--- src/rtl/tx_sched_pkg.sv ---
// Shared types and arithmetic helpers for the XGMII transmit scheduler.
// Length/gap rules are expressed in bytes and converted to 8-byte XGMII cycles.
package tx_sched_pkg;

   typedef enum logic [1:0] {
      ST_IDLE = 2'd0,
      ST_REQ  = 2'd1,
      ST_SEND = 2'd2,
      ST_GAP  = 2'd3
   } tx_state_e;

   localparam int unsigned XGMII_BYTES    = 8;
   localparam int unsigned PREAMBLE_BYTES = 8;
   localparam logic [29:0] GAP_CYC_MAX    = 30'h2000_0000;

   function automatic logic [15:0] clamp_len(input logic [15:0] len, input logic [15:0] min_len);
      logic [15:0] res;
      if (len < min_len) begin
         res = min_len;
      end else begin
         res = len;
      end
      return res;
   endfunction

   // Frame occupancy in cycles, preamble/SFD included, rounded up.
   function automatic logic [13:0] frame_cycles(input logic [16:0] len);
      logic [16:0] sum;
      sum = len + 17'(PREAMBLE_BYTES) + 17'(XGMII_BYTES - 1);
      return sum[16:3];
   endfunction

   function automatic logic [29:0] gap_cycles(input logic [31:0] ifg, input logic [32:0] min_ifg);
      logic [32:0] gap_b;
      logic [32:0] sum;
      logic [29:0] cyc;
      gap_b = ({1'b0, ifg} < min_ifg) ? min_ifg : {1'b0, ifg};
      sum   = gap_b + 33'(XGMII_BYTES - 1);
      cyc   = sum[32:3];
      if (cyc > GAP_CYC_MAX) begin
         cyc = GAP_CYC_MAX;
      end else if (cyc == 30'd0) begin
         cyc = 30'd1;
      end else begin
         cyc = cyc;
      end
      return cyc;
   endfunction

   function automatic logic [31:0] sat_add32(input logic [31:0] a, input logic [31:0] b);
      logic [32:0] sum;
      sum = {1'b0, a} + {1'b0, b};
      return sum[32] ? 32'hFFFF_FFFF : sum[31:0];
   endfunction

endpackage

--- src/rtl/tx_rate_stats.sv ---
// tx_rate_stats: one-second window of accepted frames and frame bits.
// A handshake in the wrap cycle is counted in the new window.
module tx_rate_stats
   import tx_sched_pkg::*;
#(
   parameter int unsigned CLK_HZ = 156_250_000
) (
   input  logic        sys_clk,
   input  logic        sys_rst_n,
   input  logic        frame_acc,
   input  logic [18:0] frame_bits,
   output logic [31:0] tx_pps,
   output logic [31:0] tx_throughput
);

   localparam int unsigned     WIN_W    = (CLK_HZ > 1) ? $clog2(CLK_HZ) : 1;
   localparam logic [WIN_W-1:0] WIN_LAST = WIN_W'(CLK_HZ - 1);

   logic [WIN_W-1:0] win_r;
   logic [31:0]      frm_acc_r;
   logic [31:0]      bit_acc_r;
   logic [31:0]      pps_r;
   logic [31:0]      thr_r;
   logic             wrap_s;
   logic [31:0]      bits_s;

   assign wrap_s = (win_r == WIN_LAST);
   assign bits_s = {13'd0, frame_bits};

   // Window counter, saturating accumulators and the published snapshot.
   always_ff @(posedge sys_clk or negedge sys_rst_n) begin
      if (!sys_rst_n) begin
         win_r     <= '0;
         frm_acc_r <= 32'd0;
         bit_acc_r <= 32'd0;
         pps_r     <= 32'd0;
         thr_r     <= 32'd0;
      end else if (wrap_s) begin
         win_r     <= '0;
         pps_r     <= frm_acc_r;
         thr_r     <= bit_acc_r;
         frm_acc_r <= frame_acc ? 32'd1 : 32'd0;
         bit_acc_r <= frame_acc ? bits_s : 32'd0;
      end else begin
         win_r <= win_r + WIN_W'(1);
         if (frame_acc) begin
            frm_acc_r <= sat_add32(frm_acc_r, 32'd1);
            bit_acc_r <= sat_add32(bit_acc_r, bits_s);
         end
      end
   end

   assign tx_pps        = pps_r;
   assign tx_throughput = thr_r;

endmodule

--- src/rtl/tx_frame_sched.sv ---
// tx_frame_sched: paces start requests for one XGMII TX frame generator.
// Per-second statistics are built only when TX_SCHED_STATS_EN is defined.
module tx_frame_sched
   import tx_sched_pkg::*;
#(
   parameter int unsigned CLK_HZ  = 156_250_000,
   parameter int unsigned MIN_LEN = 64,
   parameter int unsigned MIN_IFG = 12
) (
   input  logic        sys_clk,
   input  logic        sys_rst_n,
   input  logic        tx_enable,
   input  logic [15:0] tx_frame_len,
   input  logic [31:0] tx_inter_frame_gap,
   output logic        frame_req,
   input  logic        frame_ack,
   output logic [15:0] frame_len_o,
   output logic [31:0] frame_seq,
   output logic        busy,
   output logic [31:0] tx_pps,
   output logic [31:0] tx_throughput
);

   tx_state_e   state_r;
   tx_state_e   state_s;
   logic [29:0] cnt_r;
   logic [29:0] cnt_s;
   logic [29:0] gap_cyc_r;
   logic [15:0] len_r;
   logic [31:0] ifg_r;
   logic [31:0] seq_r;
   logic        frame_req_r;
   logic        busy_r;
   logic        hs_s;
   logic        load_cfg_s;
   logic [13:0] frame_cyc_s;
   logic [29:0] gap_cyc_s;

   assign hs_s        = frame_req_r & frame_ack;
   assign load_cfg_s  = (state_s == ST_REQ) && (state_r != ST_REQ);
   assign frame_cyc_s = frame_cycles({1'b0, len_r});
   assign gap_cyc_s   = gap_cycles(ifg_r, 33'(MIN_IFG));

   // Next-state and cycle-counter decode.
   always_comb begin
      state_s = state_r;
      cnt_s   = cnt_r;
      case (state_r)
         ST_IDLE: begin
            if (tx_enable) begin
               state_s = ST_REQ;
            end else begin
               state_s = ST_IDLE;
            end
         end
         ST_REQ: begin
            if (hs_s) begin
               if (frame_cyc_s == 14'd1) begin
                  state_s = ST_GAP;
                  cnt_s   = gap_cyc_s - 30'd1;
               end else begin
                  state_s = ST_SEND;
                  cnt_s   = 30'(frame_cyc_s) - 30'd2;
               end
            end else if (!tx_enable) begin
               state_s = ST_IDLE;
            end else begin
               state_s = ST_REQ;
            end
         end
         ST_SEND: begin
            if (cnt_r == 30'd0) begin
               state_s = ST_GAP;
               cnt_s   = gap_cyc_r - 30'd1;
            end else begin
               cnt_s = cnt_r - 30'd1;
            end
         end
         ST_GAP: begin
            if (cnt_r == 30'd0) begin
               state_s = tx_enable ? ST_REQ : ST_IDLE;
            end else begin
               cnt_s = cnt_r - 30'd1;
            end
         end
         default: begin
            state_s = ST_IDLE;
            cnt_s   = 30'd0;
         end
      endcase
   end

   // State, counter and registered request/busy outputs.
   always_ff @(posedge sys_clk or negedge sys_rst_n) begin
      if (!sys_rst_n) begin
         state_r     <= ST_IDLE;
         cnt_r       <= 30'd0;
         frame_req_r <= 1'b0;
         busy_r      <= 1'b0;
      end else begin
         state_r     <= state_s;
         cnt_r       <= cnt_s;
         frame_req_r <= (state_s == ST_REQ);
         busy_r      <= (state_s != ST_IDLE);
      end
   end

   // Configuration is captured on entry to REQ so the offered frame stays stable.
   always_ff @(posedge sys_clk or negedge sys_rst_n) begin
      if (!sys_rst_n) begin
         len_r <= 16'd0;
         ifg_r <= 32'd0;
      end else if (load_cfg_s) begin
         len_r <= clamp_len(tx_frame_len, 16'(MIN_LEN));
         ifg_r <= tx_inter_frame_gap;
      end
   end

   // Gap length and sequence number advance on the handshake.
   always_ff @(posedge sys_clk or negedge sys_rst_n) begin
      if (!sys_rst_n) begin
         gap_cyc_r <= 30'd0;
         seq_r     <= 32'd0;
      end else if (hs_s) begin
         gap_cyc_r <= gap_cyc_s;
         seq_r     <= seq_r + 32'd1;
      end
   end

   assign frame_req   = frame_req_r;
   assign busy        = busy_r;
   assign frame_len_o = len_r;
   assign frame_seq   = seq_r;

`ifdef TX_SCHED_STATS_EN
   tx_rate_stats #(
      .CLK_HZ (CLK_HZ)
   ) u_stats (
      .sys_clk       (sys_clk),
      .sys_rst_n     (sys_rst_n),
      .frame_acc     (hs_s),
      .frame_bits    ({len_r, 3'b000}),
      .tx_pps        (tx_pps),
      .tx_throughput (tx_throughput)
   );
`else
   assign tx_pps        = 32'd0;
   assign tx_throughput = 32'd0;
`endif

endmodule

--- config.mk ---
export PLATFORM = asap7
export DESIGN_NAME = tx_frame_sched
export DESIGN_NICKNAME = d
export VERILOG_FILES = /design/src/rtl/tx_sched_pkg.sv /design/src/rtl/tx_rate_stats.sv /design/src/rtl/tx_frame_sched.sv
export SDC_FILE = /design/constraint.sdc
export NUM_CORES = 1
export LEC_CHECK = 0
export BUFFER_PORTS_ARGS = -buffer_cell BUFx2_ASAP7_75t_R
export CAP_MARGIN = 20
export CORE_ASPECT_RATIO = 0.7
export CORE_MARGIN = 0.75
export CORE_UTILIZATION = 50
export CORNER = WC
export DETAILED_ROUTE_END_ITERATION = 7
export PLACE_DENSITY = 0.73
export SLEW_MARGIN = 5
export SYNTH_ARGS = -nofsm -noshare
export SYNTH_HDL_FRONTEND = slang
export SYNTH_SLANG_ARGS = --single-unit
--- constraint.sdc ---
# times in ps, capacitances in fF
create_clock -name sys_clk -period 655 [get_ports sys_clk]
set_clock_uncertainty 5 [all_clocks]
set_input_delay 131 -clock sys_clk [delete_from_list [all_inputs] [get_ports sys_clk]]
set_output_delay 131 -clock sys_clk [all_outputs]
set_load 0.5 [all_outputs]
==> impl_metrics.toml, run 1 <==
[clocking]
numCtsBuffers = 17
clock_path_buffers = 2
cts_tree = "done"
cts_sinks = 144
clk_latency_ps = 127
clk_pin_slew_ps = 22
root_buffer = "BUFx4"
htreeDepth = 4

[hold_path]
hp-class = "in -> async"

[cells_and_area]
postLayoutCoreUtil_pct = 59.6
seqCellArea_sq_um = 54.6
final_net_count = 1425
num_antenna_cells = 0
drive_gt1_share_pct = 37.5
final_cell_mix = "BUFx2, DFFASRHQNx1, TIEHIx1"
syn_to_final_growth_pct = 17.2
final_common_cell = "BUFx2"
final_area_sq_um = 170
n_fill_cell = 1515
multiInputGateArea_sq_um = 78.3
final_cells = 1489

[route]
dr.first_iter.drc_count = 246
num_vias = 10500
drt-total-wl_um = 3010
firstDrtPassIters = 4
m2Wirelength_um = 1230
routedWlPerCell_um = 2.02
drc = 0
top_layer = "M5"
antenna_left = 0
wl_m4_um = 390
wl_m3_um = 1290
via_per_inst = 7.08

[die]
start_util_pct = 50.8
fp.dieW_um = 21.8
placementRows = 52
core_area_sq_um = 285
die_y_um = 15.7
die_area_sq_um = 344
io_pins = 166

[placement]
pre_cts_slack_ps = -2.59
dp_hpwl_um = 2370
dpl_cell_area_sq_um = 164
place.gp.congestion = 0.572
io_buffers = 101
dp.cells = 1454

[timing]
fin_crit_ps = 644
setup_slack_ps = 11.3
finalHoldViolCount = 0
relSlewSlack_pct = 27.0
fmax_mhz = 1550
tightest_slew_ps = 234
finalSetupViolations = 0
period_share_pct = 98.3
rsz0062_at_grt = "no"
whs_ps = 25.2
fin_setup_tns_ps = 0
maxSlewViolCount = 0

[logic_synthesis]
syn_avg_cell_area_sq_um = 0.137
seq_area_frac_synth_pct = 37.7
yosysWarnings = 1
synthFlopType = "DFFASRHQNx1"
ys_ff_latch = 144
async_flop_share_pct = 100
synth_cell_types = 32
synthCells = 1054
synth_area_sq_um = 145

[pwr]
power.density_mw_per_mm2 = 6980
power_mw = 1.18
total_leakage_power_nw = 1680
ir_worst_vdd_mv = 2.29

[worst_setup_path]
critPathCaptureType = "register"
worstPathArrival_ps = 733
crit_type = "reg -> reg"
crit_path_max_fanout = 2
worstSetupStartpointType = "register"
cp_data_required_time_ps = 744

[global_route]
grt_max_degree = 67
track_usage_pct = 10.6
grt_first_pass_wirelength_um = 4700
grt_overflow_total = 0
grt_pass1_vias = 9331

[run]
maxCapViolations = 0

[run_status]
status = "complete, no violations"
-- critical path, stage by stage (launching register included) --
cell	delay, ps
DFFASRHQNx1	93
OR4x1	61
OR5x1	68
OR5x1	84
BUFx2	38
OR4x1	61
OR2x2	41
OR3x1	51
OR5x1	64
XNOR2x2	46
-- per-layer routing --
metal / up-vias / GRT usage (%)
M6: 0 / 0
M4: 130 / 3.63
M3: 775 / 18.2
M7: - / 0
M5: 0 / 2.44
M2: 5663 / 28.3
M1: 3981 / -
-- cells by family (layout without fill, tap and decap cells) --
family / count (synthesis) / after routing / share of synthesized area [%]
simple gates: 360 / 360 / 23.3
buf+inv: 198 / 323 / 8.35
flops: 144 / 144 / 37.7
compound gates: 234 / 234 / 17.8
xor+xnor: 116 / 116 / 12.9
other cells: 2 / 208 / 0.0604
-- final cells by class --
class / instances / area share (%)
Sequential cell: 144 / 32.2
Tie cell: 208 / 5.36
Timing Repair Buffer: 212 / 9.34
Tap cell: 104 / 1.79
Clock inverter: 6 / 0.292
Clock buffer: 25 / 2.88
Inverter: 80 / 2.08
Multi-Input combinational cell: 710 / 46.1
-- power by group --
part | total, mW | internal (mW) | switching, mW
Sequential | 0.368 | 0.303 | 0.0647
Clock | 0.202 | 0.123 | 0.0784
Combinational | 0.615 | 0.325 | 0.288
Total | 1.18 | 0.752 | 0.431
-- sequential cells by signal, summed over array words and instances, names as in the netlist --
name         count
frame_seq       32
ifg_r           32
cnt_r           30
gap_cyc_r       30
frame_len_o     16
state_r          2
busy             1
frame_req        1
-- worst paths after layout --
kind	slack [ps]	cells after the start	endpoint	startpoint
max	11	9	frame_seq[29]	frame_seq[6]
max reg2reg	11	9	frame_seq[29]	frame_seq[6]
max in group asynchronous	426	3	frame_seq[15]	sys_rst_n
min in group sys_clk	28	2	ifg_r[24]	tx_inter_frame_gap[24]
min	25	2	frame_seq[27]	sys_rst_n
min reg2reg	87	1	frame_seq[10]	frame_seq[10]
-- cell usage after synthesis, types with 14 or more instances --
| library cell | number | area, sq um |
|---|---|---|
| OA211x2 | 24 | 2.80 |
| AND4x1 | 30 | 3.06 |
| AND3x1 | 59 | 5.16 |
| DFFASRHQNx1 | 144 | 54.6 |
| BUFx2 | 118 | 8.60 |
| OR2x2 | 24 | 2.10 |
| NOR2x1 | 59 | 5.16 |
| INVx1 | 80 | 3.50 |
| AND2x2 | 58 | 5.07 |
| OA21x2 | 44 | 4.49 |
| AO21x1 | 82 | 7.17 |
| AND5x1 | 14 | 1.63 |
| OR4x1 | 19 | 1.94 |
| OR3x1 | 30 | 2.62 |
| OAI21x1 | 23 | 2.68 |
| XNOR2x2 | 94 | 15.1 |
| AOI21x1 | 25 | 2.92 |
| AO221x1 | 15 | 2.19 |
| XOR2x2 | 21 | 3.37 |
| NAND2x1 | 46 | 4.02 |
-- timing repair --
action / CTS / global route
gates resized for setup: 0 / 1
hold endpoints to repair: 0 / 1
hold buffers: 0 / 1
setup buffers: 0 / 3
endpoints found under the setup margin: 0 / 4
No activity file was read; power rests on OpenSTA's default activity.
==> run 2: changes to the inputs <==
==> constraint.sdc (replaced) <==
# times in ps, capacitances in fF
create_clock -name sys_clk -period 655 [get_ports sys_clk]
set_clock_uncertainty 5 [all_clocks]
set_input_delay 196.5 -clock sys_clk [delete_from_list [all_inputs] [get_ports sys_clk]]
set_output_delay 196.5 -clock sys_clk [all_outputs]
set_load 0.5 [all_outputs]
==> impl_metrics.toml, run 2 (synthesis results as in run 1) <==
[pwr]
ir_worst_vdd_mv = 2.02
power.density_mw_per_mm2 = 6930
total_leakage_power_nw = 1690

[route]
drc = 0
num_vias = 10600
via_per_inst = 7.07
dr.first_iter.drc_count = 221
firstDrtPassIters = 4
antenna_left = 0
routedWlPerCell_um = 2.03
drt-total-wl_um = 3040

[die]
start_util_pct = 50.8
die_y_um = 15.7
core_area_sq_um = 285
die_area_sq_um = 344
io_pins = 166
placementRows = 52
fp.dieW_um = 21.8

[global_route]
grt_pass1_vias = 9425
grt_max_degree = 51
grt_first_pass_wirelength_um = 4780
grt_overflow_total = 0
track_usage_pct = 10.8

[timing]
rsz0062_at_grt = "yes"
relSlewSlack_pct = 43.2
maxSlewViolCount = 0
period_share_pct = 99.6
fmax_mhz = 1530
tightest_slew_ps = 182
whs_ps = 65.9
finalHoldViolCount = 0
finalSetupViolations = 0
fin_crit_ps = 652

[clocking]
clock_path_buffers = 2
cts_sinks = 144
root_buffer = "BUFx4"
htreeDepth = 4
clk_latency_ps = 130
clk_pin_slew_ps = 24
cts_tree = "done"
numCtsBuffers = 17

[worst_setup_path]
crit_type = "reg -> reg"
cp_data_required_time_ps = 747
ff2ff_setup_slack_ps = 3
r2r-end = "frame_seq[29]"
startpoint = "frame_seq[6]"
critPathCaptureType = "register"
crit_path_max_fanout = 3
worstSetupStartpointType = "register"
worstPathArrival_ps = 745
r2r_start = "frame_seq[6]"
r2r_cells = 9

[placement]
dp_hpwl_um = 2380
dpl_cell_area_sq_um = 165
io_buffers = 101
place.gp.congestion = 0.552

[cells_and_area]
final_cell_mix = "BUFx2, DFFASRHQNx1, TIEHIx1"
drive_gt1_share_pct = 37.8
final_common_cell = "BUFx2"
final_net_count = 1429
syn_to_final_growth_pct = 17.4
num_antenna_cells = 0
final_area_sq_um = 170

[run_status]
status = "complete, no violations"

[run]
maxCapViolations = 0

[hold_path]
hp-class = "in -> async"
run 2: changes by cell type in the layout (fill, tap and decap cells not counted), sizes merged:
cell and delta:
BUF +4, INV +1
run 2: worst max path at each step:
stage,to,slack [ps],depth (start not counted)
finish,frame_seq[29],3,9
global route,frame_seq[29],-11,9
floorplan,frame_seq[31],-110,10
detailed placement,frame_seq[31],-81,9
global placement,frame_seq[31],-73,9
CTS,frame_seq[29],2,9
run 2: layer usage:
| layer | part of all wire, % | global-route usage (%) | vias to the layer above | routed length (um) |
|---|---|---|---|---|
| M1 | - | - | 3990 | - |
| M2 | 42 | 29.0 | 5697 | 1270 |
| M3 | 43 | 18.5 | 753 | 1300 |
| M4 | 12 | 3.18 | 129 | 373 |
| M5 | 3.2 | 2.71 | 0 | 97 |
| M6 | 0 | 0 | 0 | 0 |
| M7 | 0 | 0 | - | 0 |
run 2: per-stage QoR:
step	TNS, ps	power (mW)	std cells	worst slack (ps)	utilization [%]
6_report	0	1.18	1494	2.81	59.6
4_1_cts	0	1.18	1491	1.56	59.6
3_5_place_dp	-369	0.984	1459	-81.2	57.8
2_1_floorplan	-370	0.860	1260	-110	-
3_3_place_gp	-319	0.978	1459	-73.1	57.8
5_1_grt	-17.8	1.22	1494	-11.0	59.6
run 2: area by class of cell:
cell class / count / area (sq um)
Tie cell: 208 / 9.10
Sequential cell: 144 / 54.6
Inverter: 80 / 3.62
Fill cell: 1523 / 115
Tap cell: 104 / 3.03
Clock inverter: 7 / 0.598
Multi-Input combinational cell: 710 / 78.3
Clock buffer: 25 / 4.49
Timing Repair Buffer: 216 / 16.3
run 2: what timing repair did:
item,4_1_cts,5_1_grt
pin swaps,1,6
setup buffers,0,3
setup endpoints to repair,2,5
resized for setup,0,2
hold buffers,0,0
endpoints found under the hold margin,0,0
run 2: report_power, final:
group | leakage (nW) | internal, mW | switching, mW
clock network | 99.4 | 0.113 | 0.0801
registers | 344 | 0.303 | 0.0658
logic | 1240 | 0.327 | 0.288
run 2: worst max-delay path, stage by stage, from the launching register on:
cell         delay, ps
DFFASRHQNx1         98
OR4x1               57
OR5x1               79
OR5x1               85
BUFx3               35
OR4x1               62
OR2x2               40
OR3x1               49
OR5x1               63
XNOR2x2             47
==> run 3: changes to the inputs <==
--- a/config.mk
+++ b/config.mk
@@ -12,7 +12,7 @@
 export CORE_UTILIZATION = 50
 export CORNER = WC
 export DETAILED_ROUTE_END_ITERATION = 7
-export PLACE_DENSITY = 0.73
+export PLACE_DENSITY = 0.71
 export SLEW_MARGIN = 5
 export SYNTH_ARGS = -nofsm -noshare
 export SYNTH_HDL_FRONTEND = slang
==> constraint.sdc (replaced) <==
# times in ps, capacitances in fF
create_clock -name sys_clk -period 710 [get_ports sys_clk]
set_clock_uncertainty 5 [all_clocks]
set_input_delay 213 -clock sys_clk [delete_from_list [all_inputs] [get_ports sys_clk]]
set_output_delay 213 -clock sys_clk [all_outputs]
set_load 10 [all_outputs]
==> impl_metrics.toml, run 3 (synthesis results as in run 1) <==
[run_status]
status = "complete, no violations"

[placement]
io_buffers = 101
dp.cells = 1404
place.gp.congestion = 0.554
dp_hpwl_um = 2330
dpl_cell_area_sq_um = 160

[route]
via_per_inst = 7.11
firstDrtPassIters = 4
dr.first_iter.drc_count = 267
routedWlPerCell_um = 2.07
drt-total-wl_um = 2980
antenna_left = 0
num_vias = 10200
drc = 0

[clocking]
clk_pin_slew_ps = 24
htreeDepth = 4
clock_path_buffers = 2
cts_resized = 0
clk_latency_ps = 129
cts_tree = "done"
postCtsSetupBuffers = 0
hold_buffers = 0
cts_sinks = 144
numCtsBuffers = 17
root_buffer = "BUFx4"

[timing]
finalSetupViolations = 0
relSlewSlack_pct = 42.3
period_share_pct = 95.7
rsz0062_at_grt = "no"
tightest_slew_ps = 185
maxSlewViolCount = 0
fin_crit_ps = 679
finalHoldViolCount = 0
fmax_mhz = 1470

[cells_and_area]
final_net_count = 1371
postLayoutCoreUtil_pct = 58.1
final_area_sq_um = 166
final_common_cell = "BUFx2"
drive_gt1_share_pct = 34.8
num_antenna_cells = 0
final_cells = 1436
syn_to_final_growth_pct = 14.4
final_cell_mix = "BUFx2, DFFASRHQNx1, TIEHIx1"

[hold_path]
hp-class = "in -> async"

[worst_setup_path]
crit_top_cell = "AND5x1"
worstSetupStartpointType = "register"
r2r_start = "cnt_r[1]"
worst_path_max_delay_cell = "DFFASRHQNx1"
worstPathArrival_ps = 791
crit_type = "reg -> reg"
crit_path_max_fanout = 35
worstPathBufferInverterCount = 1
cp_data_required_time_ps = 822
critPathCaptureType = "register"
path_cells = "AND4x1 > AND5x1 > AND5x1 > AO211x2 > OAI21x1 > OA211x2 > BUFx5 > AND2x2 > AO21x1"
cpLargestDelayFamily = "simple AND/OR/NAND/NOR gates"
startpoint = "cnt_r[1]"
cpPeakStageDelay_ps = 108

[die]
start_util_pct = 50.8
die_area_sq_um = 344
placementRows = 52
die_y_um = 15.7
core_area_sq_um = 285
io_pins = 166
fp.dieW_um = 21.8

[global_route]
grt_first_pass_wirelength_um = 4620
grt_overflow_total = 0
track_usage_pct = 10.5
grt_pass1_vias = 9135
grt_max_degree = 58

[pwr]
total_leakage_power_nw = 1600
power.density_mw_per_mm2 = 6910
power_mw = 1.15
ir_worst_vdd_mv = 2.50

[run]
maxCapViolations = 0
[run 3: cell count changes in the layout (fill, tap and decap cells not counted), sizes merged]
| cell | delta |
|---|---|
| BUF | -60 |
| CKINVDC | +1 |
| INV | +1 |
[run 3: final timing paths]
kind,end,slack [ps],depth (start not counted)
worst max-delay path,ifg_r[20],31,9
worst min-delay path,ifg_r[27],84,1
worst max register to register,ifg_r[20],31,9
worst min register to register,frame_seq[10],88,1
max in group asynchronous,frame_seq[31],449,2
min in group sys_clk,frame_seq[10],88,1
[run 3: area by class of cell]
| class | instances | area [sq um] |
|---|---|---|
| clock inverter | 9 | 1.05 |
| inverter | 80 | 3.62 |
| tap | 104 | 3.03 |
| tie | 208 | 9.10 |
| fill | 1520 | 119 |
| multi-input combinational | 710 | 78.1 |
| sequential | 144 | 54.6 |
| timing repair buffer | 158 | 11.9 |
| clock buffer | 23 | 4.33 |
[run 3: per-layer routing]
layer	vias up	wire [um]	track usage, %
M4	126	367	3.98
M5	0	93	2.10
M7	-	0	0
M6	0	0	0
M2	5531	1260	28.0
M3	679	1260	17.9
M1	3874	-	-
[run 3: stage by stage]
stage	TNS [ps]	hold slack (ps)	setup WS, ps
after floorplan	-207	79.9	-80.5
after global placement	-135	84.1	-38.5
after detailed placement	-164	86.7	-45.1
after CTS	0	86.6	32.7
after global routing	0	80.9	11.7
final	0	83.8	30.6
[run 3: report_power, final]
group          switching [mW]  internal, mW  leakage [nW]  total [mW]
registers              0.0804         0.279           344       0.360
logic                   0.320         0.283          1150       0.605
clock network          0.0769         0.104           102       0.181
total                   0.478         0.666          1600        1.15
